--- config.mk ---
export PLATFORM = ihp-sg13g2
export DESIGN_NAME = nibble_serial_alu_flat
export DESIGN_NICKNAME = d
export VERILOG_FILES = /design/src/rtl/nibble_serial_alu_if.sv /design/src/rtl/nibble_serial_alu.sv /design/src/flat_wrapper.sv
export SDC_FILE = /design/constraint.sdc
export NUM_CORES = 1
export LEC_CHECK = 0
export ABC_AREA = 1
export BUFFER_PORTS_ARGS = -buffer_cell sg13g2_buf_2
export CORE_ASPECT_RATIO = 1.2
export CORE_UTILIZATION = 52
export CTS_BUF_LIST = sg13g2_buf_4
export CTS_CLUSTER_DIAMETER = 60
export DETAILED_ROUTE_END_ITERATION = 12
export PLACE_DENSITY_LB_ADDON = 0.2
export SYNTH_ARGS = -nofsm -noshare
export SYNTH_HDL_FRONTEND = slang
export SYNTH_SLANG_ARGS = --single-unit
--- constraint.sdc ---
create_clock -name clk -period 1.6 [get_ports clk]
set_clock_uncertainty 0.2 [all_clocks]
set_input_delay 0.08 -clock clk [delete_from_list [all_inputs] [get_ports clk]]
set_output_delay 0.08 -clock clk [all_outputs]
set_load 0.005 [all_outputs]
--- src/rtl/nibble_serial_alu_if.sv ---
// nibble_serial_alu_if: command/operand/result bus of the nibble-serial ALU
interface nibble_serial_alu_if #(parameter int W = 32);
  logic         start;
  logic [2:0]   cmd;
  logic [W-1:0] word1;
  logic [W-1:0] word2;
  logic         busy;
  logic         is_latest;
  logic         done;
  logic         carry;
  logic [W-1:0] result;
  modport master(output start, cmd, word1, word2, input busy, is_latest, done, carry, result);
  modport slave(input start, cmd, word1, word2, output busy, is_latest, done, carry, result);
endinterface

--- src/rtl/nibble_serial_alu.sv ---
// nibble_serial_alu: 32-bit add/sub/logic/shift unit using one 4-bit slice, one nibble per clock
module nibble_serial_alu #(parameter int CNT_SIZE = 3) (
  input logic clk,
  input logic reset,
  nibble_serial_alu_if.slave bus
);
  localparam int W = 4 << CNT_SIZE;
  localparam logic [2:0] ADD = 3'd0, SUB = 3'd1, AND = 3'd2, OR = 3'd3, XOR = 3'd4, RSH = 3'd5, LSH = 3'd6;
  localparam logic [CNT_SIZE-1:0] ZERO = '0, ONE = 1, LAST = '1, PEN = LAST - ONE;
  typedef enum logic {IDLE, RUN} state_t;
  state_t              state;
  logic [2:0]          op;
  logic [W-1:0]        a, b;
  logic [CNT_SIZE-1:0] idx;
  logic                cin;
  logic [3:0]          d1, d2, s;
  logic [4:0]          sum;
  logic                cout, rev, last, arith;
  always_comb begin
    d1 = a[{idx, 2'b00} +: 4];
    d2 = b[{idx, 2'b00} +: 4];
    arith = op == ADD || op == SUB;
    sum = {1'b0, d1} + {1'b0, op == SUB ? ~d2 : d2} + {4'b0, cin};
    s = arith ? sum[3:0] : op == AND ? d1 & d2 : op == OR ? d1 | d2 : op == XOR ? d1 ^ d2 :
        op == RSH ? {cin, d2[3:1]} : op == LSH ? {d2[2:0], cin} : 4'h0;
    cout = arith ? sum[4] : op == RSH ? d2[0] : op == LSH ? d2[3] : 1'b0;
    rev = op == RSH;
    last = idx == (rev ? ZERO : LAST);
  end
  always_ff @(posedge clk) begin
    if (reset) begin
      state <= IDLE;
      op <= '0;
      a <= '0;
      b <= '0;
      idx <= '0;
      cin <= 1'b0;
      bus.busy <= 1'b0;
      bus.done <= 1'b0;
      bus.is_latest <= 1'b0;
      bus.carry <= 1'b0;
      bus.result <= '0;
    end else begin
      bus.done <= 1'b0;
      if (state == IDLE) begin
        if (bus.start) begin
          state <= RUN;
          op <= bus.cmd;
          a <= bus.word1;
          b <= bus.word2;
          bus.result <= '0;
          cin <= bus.cmd == SUB;
          idx <= bus.cmd == RSH ? LAST : ZERO;
          bus.busy <= 1'b1;
          bus.is_latest <= 1'b0;
        end
      end else begin
        bus.result[{idx, 2'b00} +: 4] <= s;
        cin <= cout;
        if (last) begin
          state <= IDLE;
          bus.busy <= 1'b0;
          bus.done <= 1'b1;
          bus.is_latest <= 1'b0;
          bus.carry <= arith & cout;
          idx <= '0;
        end else begin
          idx <= rev ? idx - ONE : idx + ONE;
          bus.is_latest <= idx == (rev ? ONE : PEN);
        end
      end
    end
  end
endmodule

--- src/flat_wrapper.sv ---
// flat-port wrapper written by rule: the top's interface ports become plain ports
module nibble_serial_alu_flat 
#(parameter int CNT_SIZE = 3)
  (clk, reset, bus_start, bus_cmd, bus_word1, bus_word2, bus_busy, bus_is_latest, bus_done, bus_carry, bus_result);
  nibble_serial_alu_if #(.W(32)) bus_i ();
  input logic clk;
  input logic reset;
  input wire logic [$bits(bus_i.start)-1:0] bus_start;
  input wire logic [$bits(bus_i.cmd)-1:0] bus_cmd;
  input wire logic [$bits(bus_i.word1)-1:0] bus_word1;
  input wire logic [$bits(bus_i.word2)-1:0] bus_word2;
  output wire logic [$bits(bus_i.busy)-1:0] bus_busy;
  output wire logic [$bits(bus_i.is_latest)-1:0] bus_is_latest;
  output wire logic [$bits(bus_i.done)-1:0] bus_done;
  output wire logic [$bits(bus_i.carry)-1:0] bus_carry;
  output wire logic [$bits(bus_i.result)-1:0] bus_result;
  assign bus_i.start = bus_start;
  assign bus_i.cmd = bus_cmd;
  assign bus_i.word1 = bus_word1;
  assign bus_i.word2 = bus_word2;
  assign bus_busy = bus_i.busy;
  assign bus_is_latest = bus_i.is_latest;
  assign bus_done = bus_i.done;
  assign bus_carry = bus_i.carry;
  assign bus_result = bus_i.result;
  nibble_serial_alu #(.CNT_SIZE(CNT_SIZE)) u_core (.clk(clk), .reset(reset), .bus(bus_i));
endmodule
---- Word-level counts from Yosys, hierarchy flattened ----
Index checks and enable logic that the tools add are counted.
storage, ports and cells
  register bits ........................... 108
  bits of input ports ..................... 70
  output and inout port bits .............. 36
  word-level logic and storage cells ...... 76
cells by class
  add/subtract/negate cells ............... 5
  equal/unequal tests ..................... 11
  shift operators ......................... 4
  muxes and demuxes ....................... 32
  bitwise operators ....................... 6
  reduce and logical (&&, ||, !) cells .... 7
operator list
  cell                    number
  $mux 32                 2
  $shiftx 32x6->4         2
  $bwmux 32               1
  $shift 4x7->32 const A  1
  $shiftx 4x7->32         1
  $mux 4                  7
  $mux 3                  7
  $mux 1                  15
  $eq 3x3->1 const B      4
  $neg 5->7               1
  $eq 3x1->1 const B      2
  $eq 3x2->1 const B      2
  $eq 3x3->1              2
  $reduce_and 2->1        3
  $add 4x4->5             1
  $add 5x1->5             1
  $and 4x4->4             1
  $not 4->4               1
  $or 4x4->4              1
  $xor 4x4->4             1
  $add 3x1->3 const B     1
  $logic_not 3->1         1
  $sub 3x1->3 const B     1
  $ne 2x2->1 const B      1
  other kinds (5)         5

---- Depth between registers and ports, before layout ----
Gate-level depths: netlist of the first run.
  depth after elaboration ................. 10
  depth in mapped cells ................... 20
  gate-level depth less buffers ........... 19

---- Worst setup path before layout of the first run ----
Ideal clock, no wire load.
  kind .................................... flip-flop to flip-flop
  start ................................... reg u_core.idx[1]
  end ..................................... reg u_core.bus.result[11] (netlist name)
  library setup time ...................... 0.128 ns
  arrival time ............................ 1.434 ns
  data required time ...................... 1.272 ns
  setup slack ............................. -0.162 ns
  stages on the path, launching flop included .. 18
  path buffers ............................ 2
  clock period less this slack ............ 1.762 ns
  cell sequence ........................... dfrbpq_1 -> buf_8 -> inv_4 -> nor2_2 -> buf_8 -> a21oi_1 -> nand2_2 -> nand3_1 -> nand3_1 -> a21oi_2 -> o21ai_1 -> nand2_2 -> nand2_2 -> nand2_2 -> nand3_1 -> nand2_2 -> nand2_2 -> a21oi_2
between the ends
  word-level cells in the longest chain between the ends .. 10
  elaborated cells between the ends (all ways) .. 20
  those cells by class .................... 3 x add/sub; 4 x shift; 9 x mux; 4 x bitwise
RTL lines
  element                                                              RTL line                 text
  from (decl)                                                          nibble_serial_alu.sv:14  logic [CNT_SIZE-1:0] idx;
  from (signal assigned)                                               nibble_serial_alu.sv:53  idx <= bus.cmd == RSH ? LAST : ZERO;
  from (signal assigned)                                               nibble_serial_alu.sv:68  idx <= rev ? idx - ONE : idx + ONE;
  parallel branches: the longest is 8 deep, another holds $add 4x4->5  -
  $bwmux 32 (*)                                                        nibble_serial_alu.sv:58  bus.result[{idx, 2'b00} +: 4] <= s;
  $mux 32 (*)                                                          nibble_serial_alu.sv:45  if (state == IDLE) begin
Every way passes the cells marked *.
A chain may end at the register's enable or synchronous reset.

---- Worst setup path in the final report of the first run ----
  start ................................... reg u_core.idx[0]
  end ..................................... reg u_core.bus.result[14] (netlist name)
between the ends
  word-level cells in the longest chain between the ends .. 10
  elaborated cells between the ends (all ways) .. 20
  those cells by class .................... 3 x add/sub; 4 x shift; 9 x mux; 4 x bitwise
RTL lines
  element                                                              RTL line
  parallel branches: the longest is 8 deep, another holds $add 4x4->5  -
  $bwmux 32 (*)                                                        nibble_serial_alu.sv:58
  $mux 32 (*)                                                          nibble_serial_alu.sv:45
Marked as above.

==> results.toml, run 1 <==
[run_status]
status = "finished, violations left"
failed_checks = "max-fanout violations, negative setup slack"

[logic_synthesis]
synth_warnings = 1
yosys-top-cells-count = "dfrbpq_1, a21oi_1, nand2_1"
synth_ff_type = "dfrbpq_1"
yosys-top-cells-area = "dfrbpq_1, a21oi_1, nand2_1, o21ai_1, inv_1"
syn-instance-count = 678
seq_area_frac_synth_pct = 52.1
avgSynthCellArea_um2 = 15.0
yosys.area.top_type = "dfrbpq_1"
syn_area_um2 = 10200
synth_most_common_cell = "dfrbpq_1"
ys_ff_latch = 108
yosys.cell_types.count = 29
synth_top_area_share_pct = 52.1

[detailed_routing]
drtIter0Drc = 388
drc = 0
viasPerCell = 5.42
first_pass_iters = 4
routed_wirelength_um = 24600
final_antenna_net_count = 0
num_vias = 5982
wl_per_cell_um = 22.3

[critical_path]
crit_fanout = 8
crit_arrival_ns = 1.96
r2r-start = "u_core.idx[0]"
required_ns = 1.58
start_kind = "register"
crit_path_end_kind = "register"
crit_type = "register to register"
crit_start = "u_core.idx[0]"

[global_routing]
overflow = 0
grt_pass1_vias = 5904
grt_pass1_wl_um = 38500
grtUsageTotal_pct = 11.0
antenna_found_initial = 0
grt_max_degree = 17

[floorplanning]
die_area_um2 = 30600
die_w_um = 163
n_tap_cell = 0
coreArea_um2 = 19200
ios = 106
fp.dieH_um = 188
initial_core_util_pct = 52.8
core.rowCount = 40

[place]
gp_congestion = 0.528
dpl_cell_area_um2 = 12700
portBuffers = 105
hpwl_um = 17400

[timing]
worst-slew-pin-transition_ns = 0.340
drv_slew = 0
worst_slack_ns = -0.382
max_slew_margin_pct = 86.4
rsz0062_at_grt = "yes"
setup_violations = 34
fmax_mhz = 505
layout_worst_path_cycle_share_pct = 124
finalHoldViolCount = 0
fanout_violations = 1
fin_tns_setup_ns = -11.27
period_minus_slack_ns = 1.98

[power_and_ir_drop]
ir_drop_mv = 6.27
p_seq_share_pct = 65.1
swShare_pct = 20.6
design_power_total_w = 0.00596
combPwrFrac_pct = 18.9
intPower_w = 0.00474
power.share.clock_pct = 16.0
leakage_nw = 388
powerDensity_nw_per_um2 = 408
switchingPower_w = 0.00123

[clock_network]
cts_tree = "done"
numCtsBuffers = 17
htreeDepth = 4
root_buffer = "buf_4"
clock-sinks = 108
path_clk_slew_ns = 0.05
clockBufferDepth = 2
clkLatencyLatePin_ns = 0.31

[cells_and_area]
seq_area_um2 = 5300
fin_util_pct = 76.1
areaGrowthSynthToFinish_pct = 43.9
drive_gt1_share_pct = 23.3
fillers = 844
diodes = 0
final_area_um2 = 14600
multi_input_area_um2 = 4170
final_nets = 1172

[min_path]
worstHoldStart = "u_core.b[29]"
hold_path_class = "register to register"

[flow_run]
maxCapViolCount = 0
metal layers:
layer / track usage (%) / wire length [um] / vias to the layer above
Metal4: 0.657 / 1570 / 4
Metal3: 14.8 / 9330 / 251
Metal1: - / - / 3067
Metal5: 0 / 14 / -
Metal2: 30.1 / 13700 / 2660
metrics by stage:
stage	worst slack (ns)	hold WS (ns)	instances
after floorplan	-0.157	0.0205	785
final	-0.382	0.0936	1104
after global placement	-0.362	0.0457	981
after global routing	-0.492	0.0961	1104
after CTS	-0.289	-0.280	1101
after detailed placement	-0.444	0.0458	981
worst max-delay path, cell delays in order (launching register included):
cell	delay, ns
dfrbpq_2	0.23
buf_1	0.09
nor2_2	0.10
buf_8	0.12
nand2_2	0.04
nand3_1	0.04
buf_4	0.10
nand3_1	0.11
nand3_1	0.09
nand2_2	0.06
o21ai_1	0.14
buf_1	0.11
nor2_1	0.04
o21ai_1	0.14
buf_8	0.13
nand2_2	0.06
a21oi_2	0.06
cell usage in the layout (no fill, tap or decap), types with 6 or more instances in the layout:
cell,n
nand2_1,75
a21oi_2,28
o21ai_1,73
tiehi,108
nor2_1,30
nand3_1,16
nor3_1,6
xnor2_1,8
a221oi_1,8
nor2_2,10
nand4_1,8
a21oi_1,90
a22oi_1,16
buf_2,123
inv_1,92
buf_1,128
buf_8,11
dlygate4sd3_1,71
buf_4,20
nand2_2,48
dfrbpq_1,105
power groups by stage:
stage          Clock [W]  Sequential [W]  Combinational (W)
6_report        0.000955         0.00388            0.00113
3_5_place_dp           0         0.00393           0.000882
4_1_cts         0.000987         0.00388            0.00108
5_1_grt          0.00107         0.00389            0.00123
3_3_place_gp           0         0.00393           0.000856
2_1_floorplan          0         0.00391           0.000531
area by class of cell:
| cell class | instances | area share [%] |
|---|---|---|
| inverter | 97 | 3.82 |
| clock buffer | 17 | 1.69 |
| timing repair buffer | 337 | 24.3 |
| sequential | 108 | 36.2 |
| multi-input combinational | 433 | 28.5 |
| clock inverter | 4 | 0.149 |
| tie | 108 | 5.36 |
cell families (layout without fill, tap and decap cells):
group,Yosys count,count (layout),synth area share [%]
AOI/OAI and AO/OA,215,215,20.5
and+or+nand+nor,209,209,17.1
buffers and inverters,136,455,9.02
DFF,108,108,52.1
xor gates and xnor gates,9,9,1.29
other,1,108,0.0714
flip-flops by register name (all words and copies together) (netlist names), 3 cells and up:
| register | cells |
|---|---|
| u_core.a | 32 |
| u_core.b | 32 |
| u_core.bus.result | 32 |
| u_core.idx | 3 |
| u_core.op | 3 |
path summary, 6_finish.rpt:
path	endpoint	slack, ns	depth (start not counted)
setup / recovery	u_core.bus.result[14]	-0.38	16
hold / removal	u_core.b[29]	0.09	2
setup reg to reg	u_core.bus.result[14]	-0.38	16
hold reg to reg	u_core.b[29]	0.09	2
timing repair:
item,4_1_cts,5_1_grt
endpoints found under the setup margin,34,42
gates cloned,0,0
resized for setup,41,21
setup buffers,30,11
pin swaps,31,27
hold endpoints to repair,77,10
hold buffers,70,1
Note: power is estimated with default switching activity, not from simulation.
==> run 2: changes to the inputs <==
--- a/config.mk
+++ b/config.mk
@@ -8,11 +8,12 @@
 export ABC_AREA = 1
 export BUFFER_PORTS_ARGS = -buffer_cell sg13g2_buf_2
 export CORE_ASPECT_RATIO = 1.2
-export CORE_UTILIZATION = 52
+export CORE_MARGIN = 30
+export CORE_UTILIZATION = 60
 export CTS_BUF_LIST = sg13g2_buf_4
 export CTS_CLUSTER_DIAMETER = 60
 export DETAILED_ROUTE_END_ITERATION = 12
-export PLACE_DENSITY_LB_ADDON = 0.2
+export PLACE_DENSITY_LB_ADDON = 0.12
 export SYNTH_ARGS = -nofsm -noshare
 export SYNTH_HDL_FRONTEND = slang
 export SYNTH_SLANG_ARGS = --single-unit
==> constraint.sdc (replaced) <==
create_clock -name clk -period 2.3 [get_ports clk]
set_clock_uncertainty 0.2 [all_clocks]
set_input_delay 0.115 -clock clk [delete_from_list [all_inputs] [get_ports clk]]
set_output_delay 0.115 -clock clk [all_outputs]
set_load 0.005 [all_outputs]
==> run 2 against run 1 <==
  * The run ends with max-fanout violations unresolved
  * Fmax decreased by 5.4%
  * Critical path depth unchanged
  * First-iteration DRC count is 12% higher
  * Worst hold slack better by 0.0031 ns
  * Utilization up 4.8 points
  * Non-clock buffer count down 103
  * Via count is 6.0% lower
  * Flip-flop and latch count stayed put
  * Sequential power fell by 30%
  * Clock-buffer cell count is the same
  * Largest cell class unchanged
==> results.toml, run 2 (synthesis results as in run 1) <==
[global_routing]
antenna_found_initial = 0
grt_max_degree = 17
grt_pass1_vias = 5633
overflow = 0
grtUsageTotal_pct = 8.95
grt_pass1_wl_um = 37200

[clock_network]
clockBufferDepth = 2
clock-sinks = 108
path_clk_slew_ns = 0.05
numCtsBuffers = 17
htreeDepth = 4
cts_tree = "done"
clkLatencyLatePin_ns = 0.30
root_buffer = "buf_4"

[timing]
drv_slew = 0
setup_violations = 0
worst-slew-pin-transition_ns = 0.388
max_slew_margin_pct = 84.5
whs_ns = 0.0967
fanout_violations = 1
rsz0062_at_grt = "no"
finalHoldViolCount = 0
fmax_mhz = 478
layout_worst_path_cycle_share_pct = 91.0
period_minus_slack_ns = 2.09
fin_tns_setup_ns = 0

[floorplanning]
initial_core_util_pct = 61.3
n_tap_cell = 0
die_area_um2 = 36200
core.rowCount = 37
fp.dieH_um = 203
ios = 106
die_w_um = 179
coreArea_um2 = 16600

[critical_path]
required_ns = 2.27
path_delay_family = "simple AND/OR/NAND/NOR gates"
cp.buffers_inverters = 3
cp_cell_sequence = "nand2_2 > inv_2 > buf_4 > nand2_1 > nand3_1 > nand3_1 > nand3_1 > nand2_2 > o21ai_1 > nand2_2 > nand3_1 > nand3_1 > nand2_2 > buf_8 > nand2_2 > a21oi_2"
crit_fanout = 8
start_kind = "register"
crit_type = "register to register"
crit_arrival_ns = 2.06
crit_path_end_kind = "register"
slowest_delay_ns = 0.25
crit_path_top_delay_cell = "dfrbpq_2"
r2r_slack_ns = 0.21

[power_and_ir_drop]
powerDensity_nw_per_um2 = 297
leakage_nw = 293
ir_drop_mv = 5.88

[cells_and_area]
layout_commonest_cell = "buf_2"
final_cell_mix = "buf_2, tiehi, a21oi_1"
diodes = 0
final_nets = 1069
top_regs = "u_core.a: 32 flops, u_core.b: 32 flops, u_core.bus.result: 32 flops"
drive_gt1_share_pct = 17.8
fillers = 646
areaGrowthSynthToFinish_pct = 31.8

[run_status]
failed_checks = "max-fanout violations"
status = "finished, violations left"

[detailed_routing]
first_pass_iters = 5
final_antenna_net_count = 0
num_vias = 5623
drc = 0
drtIter0Drc = 435
routed_wirelength_um = 24100
viasPerCell = 5.62
wl_per_cell_um = 24.1

[place]
hpwl_um = 17800
gp_congestion = 0.555
portBuffers = 105

[min_path]
hold_path_class = "register to register"

[flow_run]
maxCapViolCount = 0
==> run 2: per-stage QoR <==
stage               worst slack, ns  util [%]  instances  power, W  cell area, um2
detailed placement           0.0484      72.1        909   0.00324           12000
CTS                          0.0319      80.6       1000   0.00396           13400
global placement              0.158      72.1        909   0.00322           12000
finish                        0.206      80.8       1001   0.00399           13400
global route                 0.0451      80.8       1001   0.00413           13400
floorplan                     0.538         -        785   0.00308           10900
==> run 2: layer usage <==
metal / track usage [%] / vias up / wire length, um
Metal1: - / 2863 / -
Metal2: 22.8 / 2560 / 12900
Metal3: 13.3 / 197 / 9910
Metal4: 0.637 / 3 / 1330
Metal5: 0 / - / 29
==> run 2: cell type report <==
cell class,instances,area (um2),share of cell area [%]
inverter,97,544,4.06
sequential,108,5290,39.5
timing repair buffer,234,2560,19.1
clock buffer,17,247,1.84
tie,108,784,5.85
multi-input combinational,433,3950,29.5
clock inverter,4,21.8,0.162
==> run 2: final timing paths <==
path                 startpoint                     to  cells after the start
setup / recovery  u_core.idx[0]  u_core.bus.result[31]                     16
hold / removal     u_core.a[31]           u_core.a[31]                      2
setup reg to reg  u_core.idx[0]  u_core.bus.result[31]                     16
hold reg to reg    u_core.a[31]           u_core.a[31]                      2
==> run 2: report_power, final <==
group	total (W)	switching [W]	internal, W
clock	0.000664	0.000388	0.000276
combinational	0.000617	0.000363	0.000254
sequential	0.00270	0.0000454	0.00266
==> run 2: timing repair <==
action,CTS,global route
setup endpoints to repair,0,27
setup buffers,0,1
hold buffers,70,0
gates resized for setup,0,6
endpoints found under the hold margin,84,0
==> run 2: worst register-to-register path, delay by kind of cell (launching register included) <==
family / cells / stage delay [ns]
buffers and inverters: 3 / 0.34
AOI/OAI and AO/OA: 2 / 0.23
and+or+nand+nor: 11 / 0.95
DFF: 1 / 0.25
==> run 3: changes to the inputs <==
--- a/config.mk
+++ b/config.mk
@@ -7,9 +7,11 @@
 export LEC_CHECK = 0
 export ABC_AREA = 1
 export BUFFER_PORTS_ARGS = -buffer_cell sg13g2_buf_2
+export CELL_PAD_IN_SITES_DETAIL_PLACEMENT = 1
+export CELL_PAD_IN_SITES_GLOBAL_PLACEMENT = 2
 export CORE_ASPECT_RATIO = 1.2
 export CORE_MARGIN = 30
-export CORE_UTILIZATION = 60
+export CORE_UTILIZATION = 40
 export CTS_BUF_LIST = sg13g2_buf_4
 export CTS_CLUSTER_DIAMETER = 60
 export DETAILED_ROUTE_END_ITERATION = 12
==> run 3 against run 2 <==
  * The flow still finishes with violations (max-fanout violations)
  * Via count fell by 4.6%
  * Routed wire length rose by 9.0%
  * Power rose by 0.99%
  * Clock-buffer cell count did not move
  * Critical path type unchanged
  * Largest cell class unchanged
  * Highest routed layer is now Metal4
==> results.toml, run 3 (synthesis results as in run 1) <==
[run_status]
status = "finished, violations left"
failed_checks = "max-fanout violations"

[clock_network]
path_clk_slew_ns = 0.05
cts_tree = "done"
numCtsBuffers = 17
clockBufferDepth = 2
root_buffer = "buf_4"
clkLatencyLatePin_ns = 0.30
htreeDepth = 4
clock-sinks = 108

[timing]
period_minus_slack_ns = 2.11
fanout_violations = 1
finalHoldViolCount = 0
fmax_mhz = 474
worst-slew-pin-transition_ns = 0.370
setup_violations = 0
layout_worst_path_cycle_share_pct = 91.6
worst_slack_ns = 0.192
rsz0062_at_grt = "no"
whs_ns = 0.0920
drv_slew = 0
fin_tns_setup_ns = 0
max_slew_margin_pct = 85.2

[place]
dp_slack_ns = -0.0146
portBuffers = 105
dpl_cell_area_um2 = 12000
gp_congestion = 0.551
hpwl_um = 20500

[power_and_ir_drop]
powerDensity_nw_per_um2 = 298
leakage_nw = 697
design_power_total_w = 0.00402
ir_drop_mv = 6.01

[detailed_routing]
routed_wirelength_um = 26300
final_antenna_net_count = 0
drc = 0
viasPerCell = 5.30
drtIter0Drc = 220
num_vias = 5365
wl_per_cell_um = 26.0
first_pass_iters = 4

[floorplanning]
coreArea_um2 = 25200
ios = 106
fp.dieH_um = 235
die_w_um = 206
core.rowCount = 46
n_tap_cell = 0
die_area_um2 = 48200
initial_core_util_pct = 40.3

[cells_and_area]
drive_gt1_share_pct = 18.1
top_regs = "u_core.a: 32 flops, u_core.b: 32 flops, u_core.bus.result: 32 flops"
final_nets = 1081
fillers = 1794
seq_area_um2 = 5300
layout_commonest_cell = "buf_2"
areaGrowthSynthToFinish_pct = 33.0
final_area_um2 = 13500
final_cell_mix = "buf_2, tiehi, a21oi_1"
diodes = 0
multi_input_area_um2 = 3950

[critical_path]
crit_path_top_delay_cell = "dfrbpq_2"
cp.buffers_inverters = 5
crit_arrival_ns = 2.08
required_ns = 2.27
start_kind = "register"
worst-path-stages = 20
crit_path_end_kind = "register"
r2r-start = "u_core.idx[0]"
rr_worst_depth = 20
crit_type = "register to register"
path_delay_family = "simple AND/OR/NAND/NOR gates"
worstSetupEndpoint = "u_core.bus.result[19]"
cp_cell_sequence = "inv_4 > nor2_2 > buf_2 > buf_1 > a22oi_1 > nand3_1 > buf_4 > nand2_2 > nand2_2 > nand2_2 > nand2_2 > nand2_2 > o21ai_1 > nand2_2 > nand3_1 > nand3_1 > nand2_2 > buf_4 > nand2_2 > a21oi_2"
crit_top_cell = "nand2_2"
r2r_slack_ns = 0.19
slowest_delay_ns = 0.24
r2r-end = "u_core.bus.result[19]"
crit_fanout = 5
crit_start = "u_core.idx[0]"

[global_routing]
overflow = 0
antenna_found_initial = 0
grtUsageTotal_pct = 7.26
grt_pass1_wl_um = 39900
grt_pass1_vias = 5870
grt_max_degree = 17

[min_path]
hold_path_class = "register to register"

[flow_run]
maxCapViolCount = 0
==> run 3: cell count changes in the layout (fill, tap and decap cells not counted), sizes merged <==
cell,delta
buf,+12
==> run 3: layer usage <==
metal	up-vias	track usage (%)	wire (um)
Metal2	2410	18.9	15000
Metal1	2878	-	-
Metal3	77	10.8	10700
Metal5	-	0	0
Metal4	0	0.284	613
==> run 3: how the worst min path moves through the flow <==
stage / endpoint / depth (start not counted) / from
after floorplan: u_core.b[4] / 2 / bus_word2[4]
after global placement: u_core.b[4] / 2 / u_core.b[4]
after detailed placement: u_core.b[1] / 2 / u_core.b[1]
after CTS: u_core.b[1] / 2 / u_core.b[1]
after global routing: u_core.b[1] / 2 / u_core.b[1]
final: u_core.b[6] / 2 / u_core.b[6]
==> run 3: layout make-up <==
class                   instances  share of cell area, %
clock buffers                  17                   1.83
inverters                      97                   4.04
multi-input cells             433                   29.2
tie cells                     108                   5.80
repair buffers                246                   19.8
clock inverters                 4                  0.161
flip-flops and latches        108                   39.2
==> run 3: tightest hold or removal path, stage by stage, from the launching register on <==
cell and delay (ns):
dfrbpq_1 0.19, inv_1 0.03, a21oi_1 0.05
==> run 3: repair_timing <==
action	CTS	global route
gates resized for setup	0	8
endpoints found under the setup margin	8	32
pin swaps	0	6
setup buffers	2	10
hold buffers	70	0
endpoints found under the hold margin	76	0
==> run 3: stage by stage <==
step / cells / util [%]
global route: 1013 / 53.6
CTS: 1003 / 53.2
finish: 1013 / 53.6
global placement: 910 / 47.5
detailed placement: 910 / 47.5
floorplan: 785 / -
==> run 3: power by group <==
group          internal (W)  switching, W
clock              0.000276      0.000408
combinational      0.000261      0.000374
sequential          0.00266     0.0000477
